Note: the PDK is modified. The flow below ran on ASAP7 with modified .lib files, in which the cells' delays, pin capacitances and power were randomly rescaled. The results are therefore not those of the original ASAP7. The other PDK files (.lef, .gds, wire RC) are unchanged.

`src/rtl/hazard_pkg.sv`:
```
// hazard_pkg: shared types for the RVX10 hazard unit.
// Forward-select encoding, controller states and register index type.
package hazard_pkg;

  typedef logic [4:0] regidx_t;

  typedef enum logic [1:0] {
    FWD_RF = 2'b00,
    FWD_W  = 2'b01,
    FWD_M  = 2'b10
  } fwd_sel_t;

  typedef enum logic {
    RUN  = 1'b0,
    BUSY = 1'b1
  } hz_state_t;

  function automatic fwd_sel_t fwd_sel(
    input regidx_t rs,
    input logic    wm,
    input regidx_t rdm,
    input logic    ww,
    input regidx_t rdw
  );
    fwd_sel_t s;
    s = FWD_RF;
    if (wm && rdm != '0 && rdm == rs)
      s = FWD_M;
    else if (ww && rdw != '0 && rdw == rs)
      s = FWD_W;
    return s;
  endfunction

endpackage

```
`src/rtl/hazard_perf_ctr.sv`:
```
// hazard_perf_ctr: 32-bit saturating event counter with enable.
// Holds at all-ones once full.
module hazard_perf_ctr
  import hazard_pkg::*;
(
  input  logic        clk,
  input  logic        reset_n,
  input  logic        en,
  output logic [31:0] cnt
);

  always_ff @(posedge clk or negedge reset_n) begin
    if (!reset_n)
      cnt <= '0;
    else if (en && cnt != 32'hFFFF_FFFF)
      cnt <= cnt + 32'd1;
  end

endmodule

```
`src/rtl/hazard_unit.sv`:
```
// hazard_unit: stall/flush/forward control for the RVX10 5-stage core.
// Define HAZARD_PERF_EN to add the PerfLdStall/PerfFlush/PerfBusy counters.
module hazard_unit
  import hazard_pkg::*;
#(
  parameter int MAX_BUSY = 64
) (
  input  logic        clk,
  input  logic        reset_n,
  input  logic [4:0]  Rs1D,
  input  logic [4:0]  Rs2D,
  input  logic [4:0]  Rs1E,
  input  logic [4:0]  Rs2E,
  input  logic [4:0]  RdE,
  input  logic [4:0]  RdM,
  input  logic [4:0]  RdW,
  input  logic        ResultSrcE0,
  input  logic        RegWriteM,
  input  logic        RegWriteW,
  input  logic        PCSrcE,
  input  logic        MulStartE,
  input  logic        MulDoneE,
  output logic        StallF,
  output logic        StallD,
  output logic        StallE,
  output logic        FlushD,
  output logic        FlushE,
  output logic        FlushM,
  output logic [1:0]  ForwardAE,
  output logic [1:0]  ForwardBE,
`ifdef HAZARD_PERF_EN
  output logic [31:0] PerfLdStall,
  output logic [31:0] PerfFlush,
  output logic [31:0] PerfBusy,
`endif
  output logic        TimeoutErr
);

  localparam logic [7:0] BUSY_LAST = 8'(MAX_BUSY - 1);

  hz_state_t  state_q, state_d;
  logic [7:0] busy_cnt, cnt_d;
  logic       to_set;
  logic       lw_stall;

  assign lw_stall = ResultSrcE0 && RdE != '0 &&
                    (RdE == Rs1D || RdE == Rs2D);

  assign ForwardAE = reset_n ?
    fwd_sel(Rs1E, RegWriteM, RdM, RegWriteW, RdW) : FWD_RF;
  assign ForwardBE = reset_n ?
    fwd_sel(Rs2E, RegWriteM, RdM, RegWriteW, RdW) : FWD_RF;

  always_ff @(posedge clk or negedge reset_n) begin
    if (!reset_n) begin
      state_q    <= RUN;
      busy_cnt   <= '0;
      TimeoutErr <= 1'b0;
    end else begin
      state_q  <= state_d;
      busy_cnt <= cnt_d;
      if (to_set)
        TimeoutErr <= 1'b1;
    end
  end

  always_comb begin
    StallF  = 1'b0;
    StallD  = 1'b0;
    StallE  = 1'b0;
    FlushD  = 1'b0;
    FlushE  = 1'b0;
    FlushM  = 1'b0;
    state_d = state_q;
    cnt_d   = busy_cnt;
    to_set  = 1'b0;
    if (!reset_n) begin
      FlushD = 1'b1;
      FlushE = 1'b1;
      FlushM = 1'b1;
    end else begin
      unique case (state_q)
        RUN: begin
          if (MulStartE && !MulDoneE) begin
            StallF  = 1'b1;
            StallD  = 1'b1;
            StallE  = 1'b1;
            FlushM  = 1'b1;
            state_d = BUSY;
            cnt_d   = '0;
          end else if (!MulStartE) begin
            StallF = lw_stall;
            StallD = lw_stall;
            FlushE = lw_stall || PCSrcE;
            FlushD = PCSrcE;
          end
        end
        BUSY: begin
          if (MulDoneE) begin
            state_d = RUN;
          end else if (busy_cnt == BUSY_LAST) begin
            // watchdog: drop the stall and give EX back to the pipe
            to_set  = 1'b1;
            state_d = RUN;
          end else begin
            StallF = 1'b1;
            StallD = 1'b1;
            StallE = 1'b1;
            FlushM = 1'b1;
            cnt_d  = busy_cnt + 8'd1;
          end
        end
        default: state_d = RUN;
      endcase
    end
  end

`ifdef HAZARD_PERF_EN
  hazard_perf_ctr u_ld (
    .clk(clk), .reset_n(reset_n),
    .en(state_q == RUN && lw_stall),
    .cnt(PerfLdStall)
  );
  hazard_perf_ctr u_fl (
    .clk(clk), .reset_n(reset_n),
    .en(state_q == RUN && PCSrcE),
    .cnt(PerfFlush)
  );
  hazard_perf_ctr u_bz (
    .clk(clk), .reset_n(reset_n),
    .en(StallE),
    .cnt(PerfBusy)
  );
`endif

endmodule

```
`config.mk`:
```
export PLATFORM = asap7
export DESIGN_NAME = hazard_unit
export DESIGN_NICKNAME = d
export VERILOG_FILES = /design/src/rtl/hazard_pkg.sv /design/src/rtl/hazard_perf_ctr.sv /design/src/rtl/hazard_unit.sv
export SDC_FILE = /design/constraint.sdc
export NUM_CORES = 1
export LEC_CHECK = 0
export BUFFER_PORTS_ARGS = -buffer_cell BUFx2_ASAP7_75t_R
export CAP_MARGIN = 20
export CORE_UTILIZATION = 40
export CORNER = TC
export DETAILED_ROUTE_END_ITERATION = 12
export PLACE_DENSITY = 0.69
export SLEW_MARGIN = 20
export SYNTH_ARGS = -nofsm -noshare
export SYNTH_HDL_FRONTEND = slang
export SYNTH_HIERARCHICAL = 1
export SYNTH_MINIMUM_KEEP_SIZE = 0
export SYNTH_SLANG_ARGS = --single-unit
export TC_NLDM_LIB_FILES = /design/modified/asap7sc7p5t_AO_RVT_TT_nldm_211120.lib /design/modified/asap7sc7p5t_INVBUF_RVT_TT_nldm_220122.lib /design/modified/asap7sc7p5t_OA_RVT_TT_nldm_211120.lib /design/modified/asap7sc7p5t_SIMPLE_RVT_TT_nldm_211120.lib /design/modified/asap7sc7p5t_SEQ_RVT_TT_nldm_220123.lib
```
`constraint.sdc`:
```
# times in ps, capacitances in fF
create_clock -name clk -period 1430 [get_ports clk]
set_input_delay 143 -clock clk [delete_from_list [all_inputs] [get_ports clk]]
set_output_delay 143 -clock clk [all_outputs]
set_load 5 [all_outputs]
```
`asap7_excerpts/config.mk`:
```
# From asap7/config.mk (excerpt)
# The design's config.mk overrides what is set with ?=.
export DONT_USE_CELLS          = *x1p*_ASAP7* *xp*_ASAP7*
export DONT_USE_CELLS          += SDF* ICG*
export IO_PLACER_H             ?= M4
export IO_PLACER_V             ?= M5
export PLACE_DENSITY ?= 0.60
export MIN_ROUTING_LAYER       ?= M2
export MIN_CLK_ROUTING_LAYER   ?= M4
export MAX_ROUTING_LAYER       ?= M7
```
`asap7_excerpts/tech.lef`:
```
# From asap7/lef/asap7_tech_1x_201209.lef (excerpt)
LAYER M2
  TYPE ROUTING ;
  DIRECTION HORIZONTAL ;
  WIDTH 0.018 ;
  PITCH 0.045 0.036 ;
END M2
LAYER M3
  TYPE ROUTING ;
  DIRECTION VERTICAL ;
  PITCH 0.036 ;
  WIDTH 0.018 ;
END M3
LAYER M4
  TYPE ROUTING ;
  DIRECTION HORIZONTAL ;
  PITCH 0.048 ;
  WIDTH 0.024 ;
END M4
LAYER M5
  TYPE ROUTING ;
  DIRECTION VERTICAL ;
  PITCH 0.048 ;
  WIDTH 0.024 ;
END M5
LAYER M6
  TYPE ROUTING ;
  DIRECTION HORIZONTAL ;
  PITCH 0.064 ;
  WIDTH 0.032 ;
END M6
LAYER M7
  TYPE ROUTING ;
  DIRECTION VERTICAL ;
  PITCH 0.064 ;
  WIDTH 0.032 ;
  TYPE ROUTING ;
  DIRECTION VERTICAL ;
END M7
# From asap7/lef/asap7sc7p5t_28_R_1x_220121a.lef (excerpt)
SITE asap7sc7p5t
  CLASS CORE ;
  SIZE 0.054 BY 0.270 ;
END asap7sc7p5t
```
`asap7_excerpts/setRC.tcl`:
```
# From asap7/setRC.tcl (excerpt)
# Resistance in kohm and capacitance in fF, per um of wire. Final timing uses extracted values instead.
set_layer_rc -layer M2 -resistance 4.62311E-02 -capacitance 1.84542E-01
set_layer_rc -layer M3 -resistance 3.63251E-02 -capacitance 1.53955E-01
set_layer_rc -layer M4 -resistance 2.03083E-02 -capacitance 1.89434E-01
set_layer_rc -layer M5 -resistance 1.93005E-02 -capacitance 1.71593E-01
set_layer_rc -layer M6 -resistance 1.18619E-02 -capacitance 1.76146E-01
set_layer_rc -layer M7 -resistance 1.25311E-02 -capacitance 1.47030E-01
set_wire_rc -signal -resistance 3.23151E-02 -capacitance 1.73323E-01
set_wire_rc -clock -resistance 5.13971E-02 -capacitance 1.44549E-01
```
`asap7_excerpts/modified/cells.lib`:
```
/* modified .lib (not the original values) */
/* An excerpt, not the whole library; the values are the modified ones that the flow read. Cells:
   for some kinds of gate, the type with the most total area after synthesis (run 1). It also covers
   part of the worst setup path after layout (run 1). Some of that path's arcs have their delay
   table, with only the index points near the path's slews and loads. Of an arc's conditions, only
   those that set its delay on the path are kept. Further tables are examples, with their first few
   index points only. Units and nominal conditions, the same in each file, are given once. Other
   cells, attributes and tables are omitted. */
/* /design/modified/asap7sc7p5t_AO_RVT_TT_nldm_211120.lib (modified) */
library (asap7sc7p5t_AO_RVT_TT_nldm_211120) {
  delay_model : table_lookup;
  capacitive_load_unit (1,ff);
  leakage_power_unit : "1pW";
  time_unit : "1ps";
  voltage_unit : "1V";
  nom_voltage : 0.7;
  lu_table_template (delay_template_7x7_x1) {
    variable_1 : input_net_transition;
    variable_2 : total_output_net_capacitance;
  }
  cell (AO21x1_ASAP7_75t_R) {
    area : 0.08748;
    leakage_power () {
      value : 46.1065;
    }
    pin (Y) {
      direction : output;
      function : "(A1 * A2) + (B)";
      timing () {
        related_pin : "B";
        timing_sense : positive_unate;
        timing_type : combinational;
        when : "(!A1 * A2)";
        cell_fall (delay_template_7x7_x1) {
          index_1 ("5, 10, 20");
          index_2 ("1.44, 2.88");
          values ( \
            "33.4057, 40.7791", \
            "35.1539, 42.5228", \
            "38.708, 46.0891" \
          );
        }
      }
    }
    pin (A1) {
      direction : input;
      capacitance : 0.811796;
      rise_capacitance : 0.811796;
      fall_capacitance : 0.799319;
    }
    pin (A2) {
      direction : input;
      capacitance : 0.832229;
      rise_capacitance : 0.832229;
      fall_capacitance : 0.831631;
    }
    pin (B) {
      direction : input;
      capacitance : 0.833276;
      rise_capacitance : 0.824185;
      fall_capacitance : 0.833276;
    }
  }
}
/* /design/modified/asap7sc7p5t_INVBUF_RVT_TT_nldm_220122.lib (modified) */
library (asap7sc7p5t_INVBUF_RVT_TT_nldm_211120) {
  lu_table_template (delay_template_7x7_x1) {
    variable_1 : input_net_transition;
    variable_2 : total_output_net_capacitance;
  }
  cell (BUFx2_ASAP7_75t_R) {
    area : 0.0729;
    pin (Y) {
      direction : output;
      function : "A";
      timing () {
        related_pin : "A";
        timing_sense : positive_unate;
        timing_type : combinational;
        cell_fall (delay_template_7x7_x1) {
          index_1 ("20, 40, 80");
          index_2 ("2.88, 5.76");
          values ( \
            "40.4968, 48.3434", \
            "50.4666, 58.4456", \
            "64.2425, 72.6322" \
          );
        }
      }
    }
    pin (A) {
      direction : input;
      capacitance : 0.731962;
      rise_capacitance : 0.731962;
      fall_capacitance : 0.731895;
    }
  }
  cell (BUFx3_ASAP7_75t_R) {
    area : 0.08748;
    leakage_power () {
      value : 81.8544;
    }
    pin (Y) {
      direction : output;
      function : "A";
    }
    pin (A) {
      direction : input;
      capacitance : 0.862538;
      rise_capacitance : 0.862538;
      fall_capacitance : 0.862505;
    }
  }
  cell (INVx1_ASAP7_75t_R) {
    area : 0.04374;
    leakage_power () {
      value : 18.9288;
    }
    pin (Y) {
      direction : output;
      function : "!A";
      timing () {
        related_pin : "A";
        timing_sense : negative_unate;
        timing_type : combinational;
        cell_fall (delay_template_7x7_x1) {
          index_1 ("40, 80, 160, 320");
          index_2 ("5.76, 11.52, 23.04");
          values ( \
            "61.6862, 94.4328, 159.684", \
            "82.9708, 119.744, 185.078", \
            "112.162, 162.147, 236.704", \
            "150.178, 219.433, 321.073" \
          );
        }
      }
    }
    pin (A) {
      direction : input;
      capacitance : 0.793508;
      rise_capacitance : 0.793508;
      fall_capacitance : 0.793148;
    }
  }
}
/* /design/modified/asap7sc7p5t_OA_RVT_TT_nldm_211120.lib (modified) */
library (asap7sc7p5t_OA_RVT_TT_nldm_211120) {
  lu_table_template (delay_template_7x7_x1) {
    variable_1 : input_net_transition;
    variable_2 : total_output_net_capacitance;
  }
  power_lut_template (power_template_7x7_x1) {
    variable_1 : input_transition_time;
    variable_2 : total_output_net_capacitance;
  }
  cell (OA211x2_ASAP7_75t_R) {
    area : 0.11664;
    pin (Y) {
      direction : output;
      function : "(A1 * B * C) + (A2 * B * C)";
      timing () {
        related_pin : "A1";
        timing_sense : positive_unate;
        timing_type : combinational;
        cell_fall (delay_template_7x7_x1) {
          index_1 ("80, 160");
          index_2 ("2.88, 5.76, 11.52");
          values ( \
            "72.4783, 81.4865, 96.5444", \
            "90.0403, 99.6526, 115.112" \
          );
        }
      }
    }
    pin (A1) {
      direction : input;
      capacitance : 0.502735;
      rise_capacitance : 0.497617;
      fall_capacitance : 0.502735;
    }
    pin (A2) {
      direction : input;
      capacitance : 0.532415;
      rise_capacitance : 0.532151;
      fall_capacitance : 0.532415;
    }
    pin (B) {
      direction : input;
      capacitance : 0.405626;
      rise_capacitance : 0.405626;
      fall_capacitance : 0.399175;
    }
    pin (C) {
      direction : input;
      capacitance : 0.416588;
      rise_capacitance : 0.416588;
      fall_capacitance : 0.407732;
    }
  }
  cell (OAI22x1_ASAP7_75t_R) {
    area : 0.1458;
    leakage_power () {
      value : 68.6182;
    }
    pin (Y) {
      direction : output;
      function : "(!A1 * !A2) + (!B1 * !B2)";
      internal_power () {
        related_pin : "B2";
        when : "(!A1 * A2 * !B1)";
        rise_power (power_template_7x7_x1) {
          index_1 ("5, 10, 20");
          index_2 ("0.72, 1.44");
          values ( \
            "0.241214, 0.241741", \
            "0.237396, 0.237488", \
            "0.234179, 0.235451" \
          );
        }
      }
    }
    pin (A1) {
      direction : input;
      capacitance : 1.10238;
      rise_capacitance : 1.08585;
      fall_capacitance : 1.10238;
    }
    pin (A2) {
      direction : input;
      capacitance : 1.24445;
      rise_capacitance : 1.24445;
      fall_capacitance : 1.24248;
    }
    pin (B1) {
      direction : input;
      capacitance : 1.00811;
      rise_capacitance : 1.00638;
      fall_capacitance : 1.00811;
    }
    pin (B2) {
      direction : input;
      capacitance : 1.15544;
      rise_capacitance : 1.15544;
      fall_capacitance : 1.13949;
    }
  }
}
/* /design/modified/asap7sc7p5t_SIMPLE_RVT_TT_nldm_211120.lib (modified) */
library (asap7sc7p5t_SIMPLE_RVT_TT_nldm_211120) {
  lu_table_template (delay_template_7x7_x1) {
    variable_1 : input_net_transition;
    variable_2 : total_output_net_capacitance;
  }
  power_lut_template (power_template_7x7_x1) {
    variable_1 : input_transition_time;
    variable_2 : total_output_net_capacitance;
  }
  cell (AND2x4_ASAP7_75t_R) {
    area : 0.1458;
    pin (Y) {
      direction : output;
      function : "(A * B)";
      timing () {
        related_pin : "B";
        timing_sense : positive_unate;
        timing_type : combinational;
        cell_fall (delay_template_7x7_x1) {
          index_1 ("40, 80");
          index_2 ("2.88, 5.76");
          values ( \
            "32.9018, 36.3362", \
            "42.5811, 46.3254" \
          );
        }
      }
    }
    pin (A) {
      direction : input;
      capacitance : 1.42172;
      rise_capacitance : 1.42172;
      fall_capacitance : 1.39019;
    }
    pin (B) {
      direction : input;
      capacitance : 1.37112;
      rise_capacitance : 1.36978;
      fall_capacitance : 1.37112;
    }
  }
  cell (AND4x1_ASAP7_75t_R) {
    area : 0.10206;
    leakage_power () {
      value : 40.5362;
    }
    pin (Y) {
      direction : output;
      function : "(A * B * C * D)";
    }
    pin (A) {
      direction : input;
      capacitance : 0.826522;
      rise_capacitance : 0.824914;
      fall_capacitance : 0.826522;
    }
    pin (B) {
      direction : input;
      capacitance : 0.768004;
      rise_capacitance : 0.768004;
      fall_capacitance : 0.752225;
    }
    pin (C) {
      direction : input;
      capacitance : 0.763533;
      rise_capacitance : 0.763533;
      fall_capacitance : 0.745165;
    }
    pin (D) {
      direction : input;
      capacitance : 0.789213;
      rise_capacitance : 0.789213;
      fall_capacitance : 0.771175;
    }
  }
  cell (NAND2x1_ASAP7_75t_R) {
    area : 0.08748;
    leakage_power () {
      value : 59.3031;
    }
    pin (Y) {
      direction : output;
      function : "(!A) + (!B)";
      timing () {
        related_pin : "A";
        timing_sense : negative_unate;
        timing_type : combinational;
        cell_rise (delay_template_7x7_x1) {
          index_1 ("5, 10, 20");
          index_2 ("0.72, 1.44");
          values ( \
            "15.0468, 19.3449", \
            "17.5341, 21.9733", \
            "22.8385, 27.194" \
          );
        }
      }
    }
    pin (A) {
      direction : input;
      capacitance : 1.0793;
      rise_capacitance : 1.0793;
      fall_capacitance : 1.03983;
    }
    pin (B) {
      direction : input;
      capacitance : 1.07946;
      rise_capacitance : 1.07784;
      fall_capacitance : 1.07946;
    }
  }
  cell (NOR2x1_ASAP7_75t_R) {
    area : 0.08748;
    leakage_power () {
      value : 32.0045;
    }
    pin (Y) {
      direction : output;
      function : "(!A * !B)";
      timing () {
        related_pin : "A";
        timing_sense : negative_unate;
        timing_type : combinational;
        cell_rise (delay_template_7x7_x1) {
          index_1 ("5, 10");
          index_2 ("0.72, 1.44, 2.88");
          values ( \
            "17.3778, 22.6311, 32.9801", \
            "20.1931, 25.4879, 35.8907" \
          );
        }
      }
    }
    pin (A) {
      direction : input;
      capacitance : 1.49203;
      rise_capacitance : 1.43598;
      fall_capacitance : 1.49203;
    }
    pin (B) {
      direction : input;
      capacitance : 1.5156;
      rise_capacitance : 1.5156;
      fall_capacitance : 1.51192;
    }
  }
  cell (OR4x1_ASAP7_75t_R) {
    area : 0.10206;
    leakage_power () {
      value : 44.4134;
    }
    pin (Y) {
      direction : output;
      function : "(A) + (B) + (C) + (D)";
      timing () {
        related_pin : "A";
        timing_sense : positive_unate;
        timing_type : combinational;
        cell_rise (delay_template_7x7_x1) {
          index_1 ("5, 10, 20");
          index_2 ("0.72, 1.44");
          values ( \
            "16.0608, 19.709", \
            "18.0778, 21.7087", \
            "21.5465, 25.1796" \
          );
        }
      }
    }
    pin (A) {
      direction : input;
      capacitance : 0.61406;
      rise_capacitance : 0.61406;
      fall_capacitance : 0.610273;
    }
    pin (B) {
      direction : input;
      capacitance : 0.568411;
      rise_capacitance : 0.557306;
      fall_capacitance : 0.568411;
    }
    pin (C) {
      direction : input;
      capacitance : 0.56421;
      rise_capacitance : 0.55314;
      fall_capacitance : 0.56421;
    }
    pin (D) {
      direction : input;
      capacitance : 0.584249;
      rise_capacitance : 0.571436;
      fall_capacitance : 0.584249;
    }
  }
  cell (TIEHIx1_ASAP7_75t_R) {
    area : 0.04374;
    leakage_power () {
      value : 0.31566;
    }
    pin (H) {
      direction : output;
      function : "1";
    }
  }
  cell (XNOR2x2_ASAP7_75t_R) {
    area : 0.16038;
    leakage_power () {
      value : 127.73;
    }
    pin (Y) {
      direction : output;
      function : "(A * B) + (!A * !B)";
      timing () {
        related_pin : "A";
        timing_sense : positive_unate;
        timing_type : combinational;
        when : "B";
        cell_rise (delay_template_7x7_x1) {
          index_1 ("5, 10");
          index_2 ("1.44, 2.88, 5.76");
          values ( \
            "29.4942, 34.4718, 43.0199", \
            "31.0493, 36.0262, 44.576" \
          );
        }
      }
      internal_power () {
        related_pin : "B";
        when : "!A";
        rise_power (power_template_7x7_x1) {
          index_1 ("5, 10");
          index_2 ("1.44, 2.88, 5.76");
          values ( \
            "0.259536, 0.26369, 0.267772", \
            "0.257438, 0.26142, 0.265352" \
          );
        }
      }
    }
    pin (A) {
      direction : input;
      capacitance : 1.01156;
      rise_capacitance : 1.00713;
      fall_capacitance : 1.01156;
    }
    pin (B) {
      direction : input;
      capacitance : 0.977962;
      rise_capacitance : 0.977962;
      fall_capacitance : 0.869201;
    }
  }
}
/* /design/modified/asap7sc7p5t_SEQ_RVT_TT_nldm_220123.lib (modified) */
library (asap7sc7p5t_SEQ_RVT_TT_nldm_220123) {
  lu_table_template (delay_template_7x7) {
    variable_1 : input_net_transition;
    variable_2 : total_output_net_capacitance;
  }
  power_lut_template (passive_power_template_7x1) {
    variable_1 : input_transition_time;
  }
  cell (DFFASRHQNx1_ASAP7_75t_R) {
    area : 0.37908;
    leakage_power () {
      value : 167.362;
    }
    pin (QN) {
      direction : output;
      function : "IQN";
      timing () {
        related_pin : "CLK";
        timing_sense : non_unate;
        timing_type : rising_edge;
        cell_rise (delay_template_7x7) {
          index_1 ("20, 40, 80");
          index_2 ("5.76, 11.52, 23.04");
          values ( \
            "121.244, 156.234, 222.254", \
            "129.276, 164.232, 230.478", \
            "140.656, 175.637, 241.839" \
          );
        }
      }
    }
    pin (CLK) {
      direction : input;
      capacitance : 0.634172;
      rise_capacitance : 0.634172;
      fall_capacitance : 0.631702;
      internal_power () {
        when : "(!D * !RESETN * !SETN * !QN)";
        rise_power (passive_power_template_7x1) {
          index_1 ("5, 10, 20");
          values ( \
            "0.146858, 0.145259, 0.142575" \
          );
        }
      }
    }
    pin (D) {
      direction : input;
      capacitance : 0.7695;
      rise_capacitance : 0.7695;
      fall_capacitance : 0.765494;
    }
    pin (RESETN) {
      direction : input;
      capacitance : 1.01351;
      rise_capacitance : 1.01351;
      fall_capacitance : 1.01013;
    }
    pin (SETN) {
      direction : input;
      capacitance : 1.47885;
      rise_capacitance : 1.47582;
      fall_capacitance : 1.47885;
    }
    ff (IQN,IQNN) {
      clear : "!SETN";
      clocked_on : "CLK";
      next_state : "!D";
      preset : "!RESETN";
    }
  }
}
```
# results with the modified .lib
## Yosys cells after proc, flatten, opt, wreduce, memory -nomap -nowiden

Index checks and enable logic that the tools add are counted.

| cells by class | value |
|---|---|
| bitwise operators | 1 |
| add/sub/neg operators | 1 |
| div/mod/pow operators | 0 |
| shift-type cells | 0 |
| reduce and logical (&&, ||, !) cells | 16 |
| multiply operators | 0 |
| order comparisons | 0 |
| equal/unequal tests | 10 |
| multiplexer cells | 32 |

Operator list:

| kind | count |
|---|---|
| == test 5 bit | 6 |
| 2-to-1 mux 8 bit | 3 |
| 2-to-1 mux 1 bit | 22 |
| one-hot mux 8 bit (2 select lines) | 1 |
| nonzero test 5 bit | 3 |
| logical AND 1 bit | 9 |
| adder 8 x 1 -> 8 bit (second input constant) | 1 |
| == test 8 x 6 -> 1 bit (second input constant) | 1 |
| 2-to-1 mux 2 bit | 4 |
| inequality test 2 bit (second input constant) | 3 |
| one-hot mux 1 bit (2 select lines) | 2 |
| AND reduction 4 bit | 1 |
| logical OR 1 bit | 2 |
| zero test 1 bit | 1 |
| NOT 1 bit | 1 |

| storage, ports and cells | value |
|---|---|
| bits in read-only memories | 0 |
| output and inout bits | 11 |
| bits in registers | 10 |
| input bits | 43 |
| bits in latches | 0 |
| memory bits (writable) | 0 |
| memories | 0 |
| word-level logic and storage cells | 63 |

## Logic depth before layout (Yosys ltp)

Gate-level depths: netlist (run 1).

| logic depth | value |
|---|---|
| word-level depth | 8 |
| mapped depth | 7 |
| gate-level depth less buffers | 4 |

## Worst setup path after synthesis (run 1)

No wires, ideal clock.

| timing path | value |
|---|---|
| kind | reg2out |
| start point | reg busy_cnt[0] |
| end point | out StallF |
| arrival time | 489.3 ps |
| stages on the path, launching flop included | 8 |
| path buffers | 3 |
| path slack | 797.7 ps |
| cells stage by stage | DFFASRHQNx1 > OR5x1 > BUFx3 > OR5x1 > BUFx6f > AND2x4 > AO21x1 > BUFx2 |

| between the ends | value |
|---|---|
| cells in the longest elaborated chain, start to end | 5 |

RTL lines:

| what | RTL line | text |
|---|---|---|
| start, declared | hazard_unit.sv:42 | `logic [7:0] busy_cnt, cnt_d;` |
| start signal, assigned | hazard_unit.sv:61 | `busy_cnt <= cnt_d;` |
| == test 8 x 6 -> 1 bit | hazard_unit.sv:101 | `end else if (busy_cnt == BUSY_LAST) begin` |
| 2-to-1 mux 1 bit (2 in a row) | - |  |
| one-hot mux 1 bit (2 select lines) | - |  |
| 2-to-1 mux 1 bit | - |  |
| end, declared | hazard_unit.sv:23 | `output logic StallF,` |

Every way passes these cells.

## Worst setup path in the final report (run 1)

| timing path | value |
|---|---|
| start point | reg state_q |
| end point | out StallD |

| between the ends | value |
|---|---|
| cells in the longest elaborated chain, start to end | 3 |

RTL lines:

| what | RTL line | text |
|---|---|---|
| start, declared | hazard_unit.sv:41 | `hz_state_t state_q, state_d;` |
| start signal, assigned | hazard_unit.sv:60 | `state_q <= state_d;` |
| NOT 1 bit | - |  |
| one-hot mux 1 bit (2 select lines) * | hazard_unit.sv:82 | `unique case (state_q)` |
| 2-to-1 mux 1 bit * | hazard_unit.sv:77 | `if (!reset_n) begin` |
| end, declared | hazard_unit.sv:24 | `output logic StallD,` |

Mark *: on every way between the ends. The rest lies on a longest branch, timed or not.

## The excerpt's cells in the synthesized netlist (run 1)

Cells by type:

| cell | count | area (um^2) |
|---|---|---|
| XNOR2x2 | 30 | 4.811 |
| DFFASRHQNx1 | 10 | 3.791 |
| OAI22x1 | 5 | 0.729 |
| INVx1 | 15 | 0.656 |
| AND4x1 | 6 | 0.612 |
| OR4x1 | 6 | 0.612 |
| AO21x1 | 5 | 0.437 |
| NAND2x1 | 5 | 0.437 |
| NOR2x1 | 4 | 0.350 |
| OA211x2 | 3 | 0.350 |
| BUFx3 | 2 | 0.175 |
| AND2x4 | 1 | 0.146 |
| BUFx2 | 1 | 0.073 |
| TIEHIx1 | 1 | 0.044 |
| types not in the excerpt (12) | 30 | 3.368 |
| total | 124 | 16.592 |

## Worst setup path after layout (run 1), arc by arc

With extracted wires. A load is pins plus wire; the timer also models wire resistance, so a delay can differ from the table's value at that load.

| launch | value |
|---|---|
| kind | reg2out |
| clock arrival at the launching flip-flop | 68.6 ps |

Arcs:

| cell | timing arc | edge in and out | wire delay to the input (ps) | input transition (ps) | fanout | output load (fF) | arc delay (ps) |
|---|---|---|---|---|---|---|---|
| DFFASRHQNx1 | CLK -> QN | rise -> rise | 0.0 | 36.4 | 11 | 10.32 | 155.0 |
| INVx1 | A -> Y | rise -> fall | 1.3 | 152.3 | 5 | 5.76 | 109.1 |
| OA211x2 | A1 -> Y | fall -> fall | 0.3 | 128.6 | 7 | 7.67 | 97.4 |
| AND2x4 | B -> Y | fall -> fall | 0.4 | 53.8 | 5 | 5.59 | 39.4 |
| AO21x1 | B -> Y | fall -> fall | 0.3 | 18.6 | 2 | 1.86 | 40.2 |
| BUFx2 | A -> Y | fall -> fall | 0.3 | 27.6 | 1 | 5.34 | 50.8 |

| at the end point | value |
|---|---|
| arrival time | 563.5 ps |
| data required time | 1287.0 ps |
| path slack | 723.5 ps |

# results with the modified .lib
==> qor.yml, run 1 <==
outcome:
  status: "completed"
finish:
  n_antenna_cell: 0
  nets: 229
  layout-drive-gt1-share_pct: 54.05
  syn_to_final_growth_pct: 33.04
  design_area_um2: 22.07
pwr:
  seqPwrFrac_pct: 32.8
  pwr-share-clk_pct: 20.8
  power_uw: 30.61
  intPower_uw: 13.74
  power_switching_share_pct: 55.09
  power_density_mw_per_mm2: 1386
  ir_drop_uv: 496.2
  switching_power_uw: 16.86
  p_leak_nw: 7.339
  p_comb_share_pct: 46.3
clocking:
  cts_htree_levels: 1
  clk_pin_slew_ps: 39
  cts_root_buf: "BUFx2"
  cts_sinks: 10
  clk_path_buf_depth: 2
  cts_tree: "done"
  post_cts.repair.setup_buffers: 0
  cts_buffers: 3
  ctsResizeCount: 0
  clock_latency_ps: 70
  hold_buffers: 0
die:
  start_util_pct: 41.93
  die_x_um: 8.440
  die_h_um: 8.440
  dieArea_um2: 71.23
  fp-row-count: 23
  fp.coreArea_um2: 39.57
  io_pins: 54
sta:
  finalCriticalPeriod_ps: 706.5
  holdWs_ps: 76.90
  fin_ws_ps: 723.5
  finalClockSkew_ps: 5.682
  rsz0062_at_grt: "false"
  report.final.hold_viol_count: 0
  fin_tns_setup_ps: 0
  relSlewSlack_pct: 52.42
  fmax_ghz: 1.415
  slew_viol_final: 0
  worst_pin_slew_ps: 152.3
  setup_viol: 0
  finalCritPeriodShare_pct: 49.40
logic_synthesis:
  avgSynthCellArea_um2: 0.1338
  synth-seq-cells: 10
  synthCells: 124
  synth_warnings: 32
  ys_async_sr_fraction_pct: 100.0
  synth_area_um2: 16.59
  yosysSeqAreaShare_pct: 22.85
  yosys_most_used_dff: "DFFASRHQNx1"
  ys_types: 26
setup_path:
  cp.required_ps: 1287
  critPathMaxStageDelay_ps: 155
  timing.rr.start: "state_q"
  r2r_end: "busy_cnt[2]"
  cp_cell_sequence: "INVx1, OA211x2, AND2x4, AO21x1, BUFx2"
  crit_arrival_ps: 563
  critPathKind: "reg -> out"
  startpoint: "state_q"
  critPathCaptureType: "primary output"
  endpoint: "StallD"
  crit_path_max_fanout: 11
  start_kind: "flop"
  ff2ff_path_depth: 4
  worst_path_max_delay_cell: "DFFASRHQNx1"
  r2r_setup_slack_ps: 941
route:
  routed_wl_um: 378
  drt_iter0_markers: 33
  viasPerCell: 6.026
  num_vias: 1392
  drc: 0
  dr.pass1.iters: 2
  wl_per_cell_um: 1.636
  ant_nets: 0
placed_design:
  placed_area_um2: 21.68
  gp_congestion: 0.5383
  hpwl_um: 327.4
  io_buffer_count: 53
  pre_cts_ws_ps: 811.9
global_routing:
  grt_overflow: 0
  grt_pass1_wl_um: 625
  grtUsageTotal_pct: 7.108
  grt_max_degree: 18
  grt_pass1_vias: 1461
job:
  maxCapViolations: 0
min_path:
  hold_path.class: "in -> async"
[cell usage after synthesis (2+ instances only)]
library cell / count / area (um^2)
OR2x2: 2 / 0.1750
INVx1: 15 / 0.6561
XNOR2x2: 30 / 4.811
OR3x1: 2 / 0.1750
OA21x2: 6 / 0.6124
AND5x1: 4 / 0.4666
OAI22x1: 5 / 0.7290
AND4x1: 6 / 0.6124
OR4x1: 6 / 0.6124
OR5x1: 4 / 0.4666
AO21x1: 5 / 0.4374
BUFx3: 2 / 0.1750
DFFASRHQNx1: 10 / 3.791
NOR2x1: 4 / 0.3499
NAND2x1: 5 / 0.4374
OA211x2: 3 / 0.3499
AND3x1: 6 / 0.5249
[stage by stage]
step / std cells / util (%)
after detailed placement: 227 / 54.79
final: 231 / 55.78
after CTS: 231 / 55.78
after floorplan: 133 / -
after global placement: 227 / 54.79
after global routing: 231 / 55.78
[layout by cell type (no fill, tap or decap)]
| cell | n |
|---|---|
| OA211x2 | 3 |
| AND5x1 | 4 |
| AO21x1 | 5 |
| OA21x2 | 6 |
| AND4x1 | 6 |
| XNOR2x2 | 30 |
| AND3x1 | 6 |
| INVx1 | 15 |
| NOR2x1 | 4 |
| AND2x4 | 1 |
| AO221x1 | 1 |
| BUFx2 | 56 |
| AO22x1 | 1 |
| NAND3x2 | 1 |
| OR5x1 | 4 |
| OR4x1 | 6 |
| OAI22x1 | 5 |
| OR3x1 | 2 |
| DFFASRHQNx1 | 10 |
| BUFx8 | 1 |
| TIEHIx1 | 10 |
| NAND2x1 | 5 |
| OR2x2 | 2 |
| AOI21x1 | 1 |
[worst min path at each step]
stage / from / to / slack (ps) / cells after the start
after floorplan: TimeoutErr / TimeoutErr / 84 / 1
after global placement: TimeoutErr / TimeoutErr / 87 / 1
after detailed placement: TimeoutErr / TimeoutErr / 87 / 1
after CTS: reset_n / busy_cnt[2] / 76 / 1
after global routing: reset_n / busy_cnt[4] / 78 / 1
final: reset_n / busy_cnt[4] / 77 / 1
[state kept, by name (all words and copies together), names as in the netlist]
signal      count
TimeoutErr      1
state_q         1
busy_cnt        8
[layer usage]
metal | wire [um] | up-vias | part of all wire (%) | global-route usage, %
M6 | 0 | 0 | 0 | 0
M5 | 30 | 0 | 7.9 | 3.592
M3 | 179 | 107 | 47 | 14.08
M7 | 0 | - | 0 | 0
M4 | 44 | 32 | 12 | 3.661
M1 | - | 552 | - | -
M2 | 123 | 701 | 33 | 13.65
[cells by family (layout without fill, tap and decap cells)]
group / Yosys count / after routing / synth area share (%)
AO/OA/AOI/OAI: 22 / 22 / 15.20
flip-flops: 10 / 10 / 22.85
other: 1 / 10 / 0.2636
XOR/XNOR: 30 / 30 / 29.00
buffers and inverters: 20 / 72 / 7.030
AND/OR/NAND/NOR: 41 / 41 / 25.66
[power by group through the flow]
stage | registers [mW] | logic, mW | clock network, mW
floorplan | 0.00943 | 0.0107 | 0
global placement | 0.0101 | 0.0141 | 0
detailed placement | 0.0102 | 0.0141 | 0
CTS | 0.0101 | 0.0142 | 0.00650
global route | 0.0103 | 0.0149 | 0.00674
finish | 0.0101 | 0.0142 | 0.00638
[area by class of cell]
cell class / instances / area, um^2
fillers: 225 / 17.50
multi-input cells: 93 / 11.59
repair buffers: 53 / 3.864
flip-flops and latches: 10 / 3.791
well taps: 46 / 1.341
inverters: 15 / 0.6561
tie cells: 10 / 0.4374
clock buffers: 4 / 0.3937
[worst max-delay path: cells and delay by family (launching register included)]
| family | cells | cell delay, ps |
|---|---|---|
| compound gates | 2 | 138 |
| simple gates | 1 | 39 |
| buf+inv | 2 | 160 |
| flops | 1 | 155 |
Note: power is estimated with default switching activity, not from simulation.
==> inputs of run 2 (changes only) <==
clock period = 710 ps   (was 1430 ps; I/O delays follow)
# results with the modified .lib
==> qor.yml, run 2 (same netlist as run 1, synthesis figures left out) <==
global_routing:
  grt_pass1_wl_um: 622  # -0.48%
  grtUsageTotal_pct: 6.985  # -0.12 points
  grt_overflow: 0  # unchanged
  grt_max_degree: 18  # unchanged
  grt_pass1_vias: 1478  # +1.2%
min_path:
  hold_path.class: "in -> async"
route:
  drc: 0  # unchanged
  num_vias: 1426  # +2.4%
  m3_length_um: 192  # +7.3%
  wl_m4_um: 41  # -6.8%
  wl_per_cell_um: 1.701  # +4.0%
  ant_nets: 0  # unchanged
  top_layer_used: "M5"
  drt_iter0_markers: 27  # -18%
  viasPerCell: 6.173  # +2.4%
  dr.pass1.iters: 2  # unchanged
  wl_m2_um: 127  # +3.3%
  routed_wl_um: 393  # +4.0%
finish:
  reg_top3: "busy_cnt: 8 flops, TimeoutErr: 1 flops, state_q: 1 flops"
  largest_reg_flops: 8  # unchanged
  most-common-layout-cells: "BUFx2, XNOR2x2, INVx1"
  layout-drive-gt1-share_pct: 54.05  # unchanged
  nets: 230  # +0.44%
  max_flop_register: "busy_cnt"
  final_common_cell: "BUFx2"
  final-seq-area_um2: 3.791  # unchanged
  n_antenna_cell: 0  # unchanged
  design_area_um2: 21.99  # -0.40%
  syn_to_final_growth_pct: 32.51
  finalCoreUtilization_pct: 55.56  # -0.22 points
  fillCellCount: 210  # -6.7%
  multiInputGateArea_um2: 11.59  # unchanged
  final_cells: 231  # unchanged
die:
  die_h_um: 8.440  # unchanged
  io_pins: 54  # unchanged
  dieArea_um2: 71.23  # unchanged
  fp-row-count: 23  # unchanged
  start_util_pct: 41.93  # unchanged
  die_x_um: 8.440  # unchanged
  fp.coreArea_um2: 39.57  # unchanged
sta:
  finalCriticalPeriod_ps: 618.9
  rsz0062_at_grt: "false"
  finalClockSkew_ps: 4.725  # -0.9573 ps
  holdWs_ps: 10.09  # -66.81 ps
  setup_viol: 0  # unchanged
  report.final.hold_viol_count: 0  # unchanged
  worst_pin_slew_ps: 136.9  # -15.33 ps
  relSlewSlack_pct: 57.21  # +4.8 points
  finalCritPeriodShare_pct: 87.17
  slew_viol_final: 0  # unchanged
  fmax_ghz: 1.616
  fin_tns_setup_ps: 0  # unchanged
pwr:
  p_leak_nw: 7.294  # -0.61%
  ir_drop_uv: 1208  # +140%
  power_density_mw_per_mm2: 2655  # +92%
setup_path:
  start_kind: "flop"
  critPathKind: "reg -> out"
  cp_cell_sequence: "OR5x1, OR5x1, AND2x4, AO21x1, BUFx2"
  path_common_cell: "OR5x1"
  crit_path_max_fanout: 8  # -3
  worst_path_max_delay_cell: "DFFASRHQNx1"
  critPathCaptureType: "primary output"
  cp.required_ps: 639  # -648 ps
  critPathMaxStageDelay_ps: 136  # -19 ps
  crit_arrival_ps: 548  # -16 ps
placed_design:
  placed_cells: 228  # +0.44%
  io_buffer_count: 53  # unchanged
  gp_congestion: 0.5441  # +1.1%
  hpwl_um: 336.5  # +2.8%
  placed_area_um2: 21.77  # +0.40%
clocking:
  clock_latency_ps: 67  # -3 ps
  cts_buffers: 3  # unchanged
  ctsResizeCount: 0  # unchanged
  cts_sinks: 10  # unchanged
  clk_path_buf_depth: 2  # unchanged
  cts_htree_levels: 1  # unchanged
  cts_tree: "done"
  clk_pin_slew_ps: 34  # -4 ps
  hold_buffers: 0  # unchanged
  cts_root_buf: "BUFx2"
  post_cts.repair.setup_buffers: 0  # unchanged
outcome:
  status: "completed"
job:
  maxCapViolations: 0  # unchanged
[run 2: worst max-delay path, delay by kind of cell, from the launching register on]
family	cells	cell delay [ps]
AND/OR/NAND/NOR	3	251
flip-flops	1	136
buffers and inverters	1	51
AO/OA/AOI/OAI	1	41
[run 2: cell type report]
| type | count | area share (%) |
|---|---|---|
| multi-input combinational | 93 | 52.72 |
| timing repair buffer | 54 | 17.97 |
| sequential | 10 | 17.24 |
| tap | 46 | 6.101 |
| inverter | 15 | 2.984 |
| tie | 10 | 1.989 |
| clock buffer | 3 | 0.9947 |
[run 2: final timing paths]
path / slack [ps] / depth (start not counted) / endpoint / startpoint
max in group asynchronous: 664 / 1 / busy_cnt[6] / reset_n
max reg2reg: 232 / 4 / busy_cnt[2] / busy_cnt[0]
min reg2reg: 85 / 1 / TimeoutErr / TimeoutErr
max: 91 / 5 / StallD / busy_cnt[0]
min in group clk: 43 / 3 / TimeoutErr / MulDoneE
min: 10 / 1 / TimeoutErr / reset_n
[run 2: metrics by stage]
stage | total power [mW] | worst slack (ps)
6_report | 0.05839 | 91.07
5_1_grt | 0.06070 | 79.35
4_1_cts | 0.05851 | 91.85
3_5_place_dp | 0.04908 | 176.0
3_3_place_gp | 0.04847 | 180.7
2_1_floorplan | 0.04055 | 149.7
[run 2: report_power, final]
group          switching [mW]  internal, mW
sequential            0.00854        0.0111
combinational          0.0180        0.0115
clock                 0.00679       0.00250
[run 2: layer usage]
metal | up-vias | global-route usage (%)
M7 | - | 0
M2 | 745 | 12.88
M6 | 0 | 0
M3 | 96 | 14.27
M4 | 32 | 3.481
M1 | 553 | -
M5 | 0 | 3.718
